===== src/rtl/clk_gate_ctrl.sv =====
// -----------------------------------------------------------------------------
// clk_gate_ctrl
//
// Request/acknowledge controller for a clock-gate cell. A consumer raises REQ
// to get its gated clock domain; the controller turns the gate enable on, waits
// WAKE_CYCLES for the gated clock to settle, then acknowledges. When the
// request goes away the enable is kept on for IDLE_CYCLES consecutive idle
// cycles so short request gaps do not pay the wake cost again. FORCE_ON keeps
// the enable on (for test/debug) but never acknowledges a requester.
//
// Parameters
//   WAKE_CYCLES  cycles CLK_EN is high before ACK asserts (1 .. 2**CNT_W)
//   IDLE_CYCLES  consecutive idle cycles in HOLD before CLK_EN drops
//                (1 .. 2**CNT_W)
//   CNT_W        width of the counter shared by the wake and idle phases
//
// Ports
//   clk       in   free-running clock, never gated by this block
//   RST       in   asynchronous active-low reset
//   REQ       in   consumer requests its gated clock domain (sync to clk)
//   FORCE_ON  in   test/debug override that keeps the enable on
//   CLK_EN    out  enable to the clock-gate cell
//   ACK       out  gated clock is stable and usable by the requester
//
// Both outputs come straight from flops, so they only move just after a
// rising clk edge and are stable through the gate latch's transparent
// (clk low) phase; there is no path from any input to any output.
// -----------------------------------------------------------------------------
module clk_gate_ctrl #(
   parameter int unsigned WAKE_CYCLES = 2,
   parameter int unsigned IDLE_CYCLES = 8,
   parameter int unsigned CNT_W       = 4
) (
   input  logic clk,
   input  logic RST,
   input  logic REQ,
   input  logic FORCE_ON,
   output logic CLK_EN,
   output logic ACK
);

   // Terminal counter values. A count of 2**CNT_W cycles ends at the all-ones
   // value, so the full legal parameter range fits in CNT_W bits.
   localparam logic [CNT_W-1:0] WAKE_LAST = CNT_W'(WAKE_CYCLES - 1);
   localparam logic [CNT_W-1:0] IDLE_LAST = CNT_W'(IDLE_CYCLES - 1);

   typedef enum logic [1:0] {
      ST_OFF  = 2'd0,
      ST_WAKE = 2'd1,
      ST_ON   = 2'd2,
      ST_HOLD = 2'd3
   } state_t;

   state_t           state;
   state_t           state_nxt;
   logic [CNT_W-1:0] cnt;
   logic [CNT_W-1:0] cnt_nxt;
   logic             clk_en_q;
   logic             clk_en_nxt;
   logic             ack_q;
   logic             ack_nxt;

   // Counter advance that holds at the terminal value instead of wrapping.
   function automatic logic [CNT_W-1:0] cnt_sat_inc(
      input logic [CNT_W-1:0] c,
      input logic [CNT_W-1:0] last
   );
      return (c == last) ? c : c + 1'b1;
   endfunction

   // Next-state, next-count and next-output logic.
   always_comb begin
      state_nxt = state;
      cnt_nxt   = cnt;

      unique case (state)
         ST_OFF: begin
            if (REQ || FORCE_ON) begin
               state_nxt = ST_WAKE;
               cnt_nxt   = '0;
            end
         end

         // REQ is only looked at on the last wake cycle: a request that drops
         // part way through still completes the wake and then idles in HOLD.
         ST_WAKE: begin
            if (cnt == WAKE_LAST) begin
               cnt_nxt = '0;
               if (REQ) state_nxt = ST_ON;
               else     state_nxt = ST_HOLD;
            end else begin
               cnt_nxt = cnt_sat_inc(cnt, WAKE_LAST);
            end
         end

         ST_ON: begin
            if (!REQ) begin
               state_nxt = ST_HOLD;
               cnt_nxt   = '0;
            end
         end

         // The clock is still running here, so a returning request is
         // acknowledged directly without another wake. FORCE_ON restarts the
         // idle count every cycle it is high.
         ST_HOLD: begin
            if (REQ) begin
               state_nxt = ST_ON;
               cnt_nxt   = '0;
            end else if (FORCE_ON) begin
               cnt_nxt = '0;
            end else if (cnt == IDLE_LAST) begin
               state_nxt = ST_OFF;
               cnt_nxt   = '0;
            end else begin
               cnt_nxt = cnt_sat_inc(cnt, IDLE_LAST);
            end
         end

         default: begin
            state_nxt = ST_OFF;
            cnt_nxt   = '0;
         end
      endcase

      // Outputs are decoded from the next state and registered alongside it,
      // so each output is a single flop and cannot glitch on a state change.
      clk_en_nxt = (state_nxt != ST_OFF);
      ack_nxt    = (state_nxt == ST_ON);
   end

   always_ff @(posedge clk or negedge RST) begin
      if (!RST) begin
         state    <= ST_OFF;
         cnt      <= '0;
         clk_en_q <= 1'b0;
         ack_q    <= 1'b0;
      end else begin
         state    <= state_nxt;
         cnt      <= cnt_nxt;
         clk_en_q <= clk_en_nxt;
         ack_q    <= ack_nxt;
      end
   end

   assign CLK_EN = clk_en_q;
   assign ACK    = ack_q;

`ifndef SYNTHESIS
   // The requester may only be told the clock is usable while it is enabled.
   a_ack_implies_en : assert property (
      @(posedge clk) disable iff (!RST) ACK |-> CLK_EN);

   a_ack_only_on : assert property (
      @(posedge clk) disable iff (!RST) ACK |-> (state == ST_ON));

   a_wake_cnt_bound : assert property (
      @(posedge clk) disable iff (!RST) (state == ST_WAKE) |-> (cnt <= WAKE_LAST));

   a_hold_cnt_bound : assert property (
      @(posedge clk) disable iff (!RST) (state == ST_HOLD) |-> (cnt <= IDLE_LAST));

   a_en_matches_state : assert property (
      @(posedge clk) disable iff (!RST) CLK_EN == (state != ST_OFF));
`endif

endmodule


===== config.mk =====
export PLATFORM = ihp-sg13g2
export DESIGN_NAME = clk_gate_ctrl
export DESIGN_NICKNAME = d
export VERILOG_FILES = /design/src/rtl/clk_gate_ctrl.sv
export SDC_FILE = /design/constraint.sdc
export NUM_CORES = 1
export LEC_CHECK = 0
export BUFFER_PORTS_ARGS = -buffer_cell sg13g2_buf_2
export CAP_MARGIN = 10
export CORE_AREA = 17 17 80 83
export CTS_BUF_LIST = sg13g2_buf_8 sg13g2_buf_16
export DETAILED_ROUTE_END_ITERATION = 7
export DIE_AREA = 0 0 97 100
export GPL_ROUTABILITY_DRIVEN = 0
export PLACE_DENSITY = 0.44
export SLEW_MARGIN = 20
export SYNTH_ARGS = -nofsm -noshare
export SYNTH_HDL_FRONTEND = slang
export SYNTH_SLANG_ARGS = --single-unit

===== constraint.sdc =====
create_clock -name clk -period 1.3 [get_ports clk]
set_clock_uncertainty 0.1 [all_clocks]
set_input_delay 0.195 -clock clk [delete_from_list [all_inputs] [get_ports clk]]
set_output_delay 0.195 -clock clk [all_outputs]
set_load 0.02 [all_outputs]

# Word-level counts from Yosys, hierarchy flattened
# Cells that the tools add are included.
[totals]
register_bits = 8
input_bits = 4
output_inout_bits = 2
word_cells = 32
[classes]
add_sub_neg = 1
n_reduce_logical = 4
eq_ne = 8
n_mux = 15
[ops]
columns = ["op", "n"]
rows = [
  ["2-to-1 mux 4 bit", 6],
  ["case mux 4 bit (4 select lines)", 1],
  ["2-to-1 mux 2 bit", 6],
  ["case mux 2 bit (4 select lines)", 1],
  ["equality test 2 bit, second input constant", 3],
  ["adder 4 x 1 -> 4 bit, second input constant", 1],
  ["equality test 4 x 1 -> 1 bit, second input constant", 1],
  ["equality test 4 x 3 -> 1 bit, second input constant", 1],
  ["!= test 2 bit, second input constant", 2],
  ["equality test 2 x 1 -> 1 bit, second input constant", 1],
  ["zero test 2 bit", 1],
  ["AND reduction 2 bit", 1],
  ["nonzero test 2 bit", 1],
  ["logical OR 1 bit", 1],
  ["2-to-1 mux 1 bit", 1],
]

# Depth between registers and ports, before layout
# Gate-level depths: netlist of the first run.
[depth]
ltp_word = 6
depth_mapped = 4
mapped_depth_nobuf = 3

# Worst setup path after synthesis of the first run
# Ideal clock, no wire load.
[synth_timing]
path_kind = "reg2reg"
from = "register state[0]"
to = "register clk_en_q, in the netlist CLK_EN"
slack_ps = 429
setup_time_ps = 126
synth_period_minus_slack_ps = 871
t_arrival_ps = 645
path_stages_with_launch = 5
n_path_buf = 1
required_time_ps = 1074
cell_sequence = "dfrbpq_1 > buf_8 > nand3b_1 > nor3_1 > o21ai_1"
[synth_via]
elab_chain_len = 5
elab_cells_between_ends = 12
cone_classes = "eq/ne (3); mux (7); reduce/logical (2)"
[synth_rtl]
columns = ["element", "line", "rtl"]
rows = [
  ["start: declaration", "54", "state_t state;"],
  ["start signal: assignment", "139", "state <= state_nxt;"],
  ["2-to-1 mux 2 bit", "112", "end else if (cnt == IDLE_LAST) begin"],
  ["2-to-1 mux 2 bit", "110", "end else if (FORCE_ON) begin"],
  ["2-to-1 mux 2 bit", "107", "if (REQ) begin"],
  ["case mux 2 bit (4 select lines) *", "76", "unique case (state)"],
  ["nonzero test 2 bit *", "128", "clk_en_nxt = (state_nxt != ST_OFF);"],
  ["net clk_en_nxt", "59", "logic clk_en_nxt;"],
  ["end signal: assignment", "141", "clk_en_q <= clk_en_nxt;"],
  ["end: declaration", "58", "logic clk_en_q;"],
]
# The timed path passes the listed nets; every way through them passes the cells marked *.
# A chain may end at the register's enable or synchronous reset.

# Worst setup path after layout of the first run
[layout_timing]
from = "register state[0]"
to = "register cnt[2]"
[layout_via]
elab_chain_len = 3
elab_cells_between_ends = 8
cone_classes = "eq/ne (5); mux (1); reduce/logical (2)"
[layout_rtl]
columns = ["element", "line", "rtl"]
rows = [
  ["equality test 2 bit or zero test 2 bit (tied branches)", "76", ""],
  ["!= test 2 bit (no source line)", "n/a", ""],
  ["AND reduction 2 bit (no source line)", "n/a", ""],
  ["end signal: assignment", "140", "cnt <= cnt_nxt;"],
  ["end: declaration", "56", "logic [CNT_W-1:0] cnt;"],
]
# Several ways; a longest one is shown, not always the timed one.

==> reports/summary.txt, run 1 <==
Metal4 WL - 0 um
Max-fanout violation count - 0
Reg-to-Reg Start - state[0]$_DFF_PN0_
# port buffers - 5
Routed WL per cell - 22.9 um
Initial antenna violation count - 0
Initial Util - 21.8%
Post-CTS Setup Inserts - 0
Area of the multi-input gates - 379 sq um
Dpl hpwl - 1030 um
IO Count - 6
Fin. Hold Viols - 0
Max frequency - 1000 MHz
Crit end category - flip-flop
FF+latch area - 392 sq um
Clock Sink Count - 8
Register-to-register setup slack - 300 ps
Placed insts - 56
DRT Wirelength - 1350 um
Std cell rows - 16
Power per cell area - 652 nW/um^2
Number of global-route vias before repair - 398
Peak supply drop - 2.90 mV
Global route overflow - 0
Nets@finish - 65
Period minus WS final - 999 ps
Hold path depth - 2
RSZ-0062 raised after global routing - no
Sequential-to-total area share from yosys stat - 47.7%
Via Count - 372
Die W - 97 um
Sum of negative setup slack - 0 ps
Vias per inst - 6.31
Count of non-filler cells in the finished layout - 59
Max Cap Viol - 0
CTS root buffer - buf_8
CTS resizes - 0
Final setup viols - 0
Worst-Margin Slew - 260 ps
DRC Markers - 0
DRT antenna net count - 0
Slew margin rel. - 89.6%
Initial drt markers - 30
Worst-path fanout max - 7
Syn-to-layout area delta - 13.0%
Reg2reg end - cnt[2]$_DFFE_PN0P_
H-tree Lvls - 1
Share of cells above drive strength 1 - 18.6%
Largest net degree at the start of global routing - 9
Syn Inst Count - 50
CTS Hold Buffers Added - 0
GRT Overall Usage - 2.35%
Max Buffers Root-to-Sink - 2
Distinct cell type count after synthesis - 23
Max Slew Vio Count - 0
Synth Register Bits - 8
Number of diodes - 0
Worst Reg-to-Reg Cells - 4
First-pass GRT wire length - 2290 um
FILL cells - 266
Worst skew pair latency - 120 ps
Critical Path AT - 890 ps
Initial DRT Pass Iterations - 3
Syn Std Cell Area - 822 sq um
CTS tree - done
DR WL Metal3 - 699 um
Tightest Hold Check Type - input pin to flip-flop
N_taps - 0
Hold endpoint - ACK$_DFF_PN0_
Avg Cell Area, Syn - 16.4 sq um
Startpoint Class - flip-flop
CP required - 1200 ps
Metal2 wire length - 650 um
Syn nets - 54
Tcrit/Tclk final - 76.8%
Clk pin slew, worst setup/hold paths - 20 ps
CTS Buf Count - 3
Status - finished clean
Lkg Pwr - 180 nW
Die area - 9700 sq um
Hold path start - REQ
Die height - 100 um
Top sig layer - Metal3
Core area - 3770 sq um
Ys Warns - 1
Critical Setup Path Class - flip-flop to flip-flop
[critical path, cell delays in order, from the launching register on]
cell	delay (ps)
dfrbpq_1	220
buf_1	130
or4_2	270
and3_1	90
a22oi_1	70
[Yosys cell counts]
cell type	number	area [sq um]
or3_1	1	12.7
or4_2	1	16.3
nor4_1	2	21.8
a221oi_1	2	29.0
nor2_1	2	14.5
or3_2	1	14.5
inv_1	5	27.2
buf_8	1	23.6
a21o_1	2	25.4
dfrbpq_1	8	392
o21ai_1	4	36.3
a22oi_1	2	21.7
nand4_1	3	32.7
or2_1	1	9.07
nand3b_1	2	25.4
and3_1	1	12.7
a21oi_1	1	9.07
nor2b_1	3	27.2
nand3_1	3	27.2
or2_2	1	10.9
and2_1	1	9.07
nand2_1	2	14.5
nor3_1	1	9.07
[cell families (layout without fill, tap and decap cells)]
kind of cell,after synthesis,after routing,share of synthesized area [%]
AO/OA/AOI/OAI,11,11,14.8
buffers and inverters,6,15,6.18
AND/OR/NAND/NOR,25,25,31.3
flip-flops,8,8,47.7
[routing by layer]
metal | global-route usage [%] | vias to the layer above
Metal3 | 3.80 | 0
Metal4 | 0 | 0
Metal5 | 0 | -
Metal1 | - | 209
Metal2 | 5.91 | 163
[per-stage QoR]
stage	total power [mW]	hold WS, ps	instance area (sq um)	worst slack [ps]	util [%]
after detailed placement	0.374	251	858	251	22.7
after global placement	0.375	260	858	281	22.7
after CTS	0.612	182	929	291	24.6
after floorplan	0.362	181	822	429	-
final	0.606	179	929	301	24.6
after global routing	0.624	200	929	229	24.6
[worst max-delay path by stage]
stage                              end  slack, ps  cells past startpoint          startpoint
finish              cnt[2]$_DFFE_PN0P_        300                      4  state[0]$_DFF_PN0_
global route        cnt[2]$_DFFE_PN0P_        230                      4  state[0]$_DFF_PN0_
CTS                 cnt[2]$_DFFE_PN0P_        290                      4  state[0]$_DFF_PN0_
detailed placement  cnt[1]$_DFFE_PN0P_        250                      4                 REQ
global placement    cnt[2]$_DFFE_PN0P_        280                      4                 REQ
floorplan             CLK_EN$_DFF_PN0_        430                      4  state[0]$_DFF_PN0_
[where the power goes]
part / internal, mW / switching [mW]
combinational: 0.0137 / 0.0172
sequential: 0.333 / 0.00735
clock: 0.169 / 0.0648
[cell usage in the layout, fill, tap and decap left out]
cell,synthesis,routed
nand4_1,3,3
nor2b_1,3,3
nand3_1,3,3
inv_1,5,5
nor4_1,2,2
or2_2,1,1
o21ai_1,4,4
or4_2,1,1
buf_1,0,2
nor3_1,1,1
a221oi_1,2,2
buf_8,1,3
or3_1,1,1
and3_1,1,1
a22oi_1,2,2
or2_1,1,1
nand3b_1,2,2
nor2_1,2,2
dfrbpq_1,8,8
and2_1,1,1
a21o_1,2,2
a21oi_1,1,1
buf_2,0,5
nand2_1,2,2
or3_2,1,1
[registers in the layout, summed over array words and instances, names as in the netlist]
name    flops
cnt         4
state       2
ACK         1
CLK_EN      1
[area by class of cell]
cell class              count  area share (%)
multi-input cells          36            40.8
repair buffers              7            6.45
inverters                   5            2.93
clock buffers               3            7.62
flip-flops and latches      8            42.2
Power figures use the tool's default switching activity.
==> run 2: changes to the inputs <==
PLACE_DENSITY = 0.45   (was 0.44)
clock period = 0.8 ns   (was 1.3 ns; I/O delays follow)
==> run 2 against run 1 <==
The run now ends with setup timing unresolved. Core utilization up 5.0 points. Cell count up 27%. Worst hold slack worse by 26 ps. Sequential share of layout area down 6.4 points. Global-route usage up 0.32 points. Final area up 20%. First-iteration DRC count down 40%.
==> reports/summary.txt, run 2 (same netlist as run 1, synthesis figures left out) <==
Tcrit/Tclk final - 113% (was 76.8%)
Via Count - 447 (was 372)
Std cell rows - 16 (unchanged)
Commonest non-fill, non-tap cell in the layout - buf_1 (was dfrbpq_1)
Cell chain of the critical path - buf_8, or4_2, and3_1, a22oi_1 (was buf_1, or4_2, and3_1, a22oi_1)
Power per cell area - 914 nW/um^2 (was 652 nW/um^2)
Tightest Hold Check Type - input pin to async pin (was input pin to flip-flop)
Largest register FFs - 4 (unchanged)
Clock Sink Count - 8 (unchanged)
Max Cap Viol - 0 (unchanged)
Delay of the slowest critical-path stage - 240 ps (was 270 ps)
Max frequency - 1100 MHz (was 1000 MHz)
Nets@finish - 80 (was 65)
Startpoint Class - flip-flop (unchanged)
CP max stage cell - or4_2 (unchanged)
CTS root buffer - buf_8 (unchanged)
# port buffers - 5 (unchanged)
Fin. Hold Viols - 0 (unchanged)
DRT Wirelength - 1510 um (was 1350 um)
Lkg Pwr - 171 nW (was 180 nW)
Die area - 9700 sq um (unchanged)
N_taps - 0 (unchanged)
Clk pin slew, worst setup/hold paths - 20 ps (about the same)
GRT Overall Usage - 2.67% (was 2.35%)
FF+latch area - 399 sq um (was 392 sq um)
RSZ-0062 raised after global routing - yes (was no)
Period minus WS final - 906 ps (was 999 ps)
DRC Markers - 0 (unchanged)
Die height - 100 um (unchanged)
Initial DRT Pass Iterations - 3 (unchanged)
Final hold slack - 153 ps (was 179 ps)
Largest register by flop count - cnt (unchanged)
Failing checks - setup timing
Global route overflow - 0 (unchanged)
Number of global-route vias before repair - 509 (was 398)
CTS Buf Count - 3 (unchanged)
Largest regs - cnt: 4 flops, state: 2 flops (unchanged)
Initial Util - 21.8% (unchanged)
Max Buffers Root-to-Sink - 2 (unchanged)
CTS Hold Buffers Added - 0 (unchanged)
Pre-CTS WS - -143 ps (was 251 ps)
Critical Path AT - 800 ps (was 890 ps)
Peak supply drop - 2.45 mV (was 2.90 mV)
Area of the multi-input gates - 401 sq um (was 379 sq um)
Slew margin rel. - 92.7% (was 89.6%)
Final setup viols - 7 (was 0)
Sum of negative setup slack - -464 ps (was 0 ps)
Routed WL per cell - 20.2 um (was 22.9 um)
Max Slew Vio Count - 0 (unchanged)
Final core utilization - 29.6% (was 24.6%)
Largest net degree at the start of global routing - 9 (unchanged)
Dpl hpwl - 1220 um (was 1030 um)
Final Cell Area - 1120 sq um (was 929 sq um)
Most frequent cells in the layout - buf_1 (12), buf_2 (7), inv_1 (6), buf_8 (5) (was dfrbpq_1 (8), inv_1 (5), buf_2 (5), o21ai_1 (4))
Initial antenna violation count - 0 (unchanged)
H-tree Lvls - 1 (unchanged)
Post-CTS Setup Inserts - 0 (unchanged)
Number of diodes - 0 (unchanged)
Die W - 97 um (unchanged)
Crit end category - flip-flop (unchanged)
Worst-path fanout max - 4 (was 7)
IO Count - 6 (unchanged)
Worst skew pair latency - 120 ps (about the same)
FILL cells - 260 (was 266)
Initial drt markers - 18 (was 30)
Status - complete, but fails checks (was finished clean)
CTS tree - done (unchanged)
Syn-to-layout area delta - 35.8% (was 13.0%)
Vias per inst - 5.96 (was 6.31)
First-pass GRT wire length - 2770 um (was 2290 um)
Final setup margin - -106 ps (was 301 ps)
CP required - 690 ps (was 1200 ps)
Max-fanout violation count - 0 (unchanged)
DRT antenna net count - 0 (unchanged)
Share of cells above drive strength 1 - 30.7% (was 18.6%)
Post-DP Area - 998 sq um (was 858 sq um)
Worst-Margin Slew - 183 ps (was 260 ps)
Critical Setup Path Class - flip-flop to flip-flop (unchanged)
Core area - 3770 sq um (unchanged)
[run 2: worst max-delay path, delay by kind of cell, from the launching register on]
kind            cells  cell delay [ps]
compound gates      1               70
flops               1              200
buf+inv             1               80
simple gates        2              330
[run 2: path summary, 6_finish.rpt]
path | from | end | slack [ps] | cells after the start
max | state[0]$_DFF_PN0_ | cnt[2]$_DFFE_PN0P_ | -110 | 4
min | RST | cnt[0]$_DFFE_PN0P_ | 150 | 1
max reg2reg | state[0]$_DFF_PN0_ | cnt[2]$_DFFE_PN0P_ | -110 | 4
min reg2reg | cnt[2]$_DFFE_PN0P_ | cnt[2]$_DFFE_PN0P_ | 310 | 3
max in group asynchronous | RST | CLK_EN$_DFF_PN0_ | 420 | 1
min in group clk | FORCE_ON | state[0]$_DFF_PN0_ | 220 | 4
[run 2: layout make-up]
| cell class | instances | share of cell area [%] |
|---|---|---|
| flip-flops and latches | 8 | 35.8 |
| multi-input cells | 36 | 35.9 |
| repair buffers | 22 | 19.0 |
| inverters | 5 | 2.44 |
| clock buffers | 3 | 6.34 |
| clock inverters | 1 | 0.488 |
[run 2: metal layers]
layer,global-route usage (%),wire [um],vias up
Metal5,0,0,-
Metal4,0,3,0
Metal3,4.29,718,2
Metal2,6.77,792,203
Metal1,-,-,242
[run 2: power by group]
part	switching (mW)	internal [mW]
Clock	0.105	0.279
Sequential	0.00980	0.546
Combinational	0.0387	0.0423
Total	0.153	0.867
[run 2: metrics by stage]
| step | cells | power [mW] |
|---|---|---|
| after floorplan | 50 | 0.589 |
| after CTS | 75 | 1.02 |
| final | 75 | 1.02 |
| after detailed placement | 71 | 0.630 |
| after global placement | 71 | 0.630 |
| after global routing | 75 | 1.06 |
[run 2: what timing repair did]
| action | CTS | global route |
|---|---|---|
| endpoints found under the setup margin | 8 | 8 |
| cloned | 0 | 0 |
| gates resized for setup | 4 | 3 |
| pin swaps | 4 | 3 |
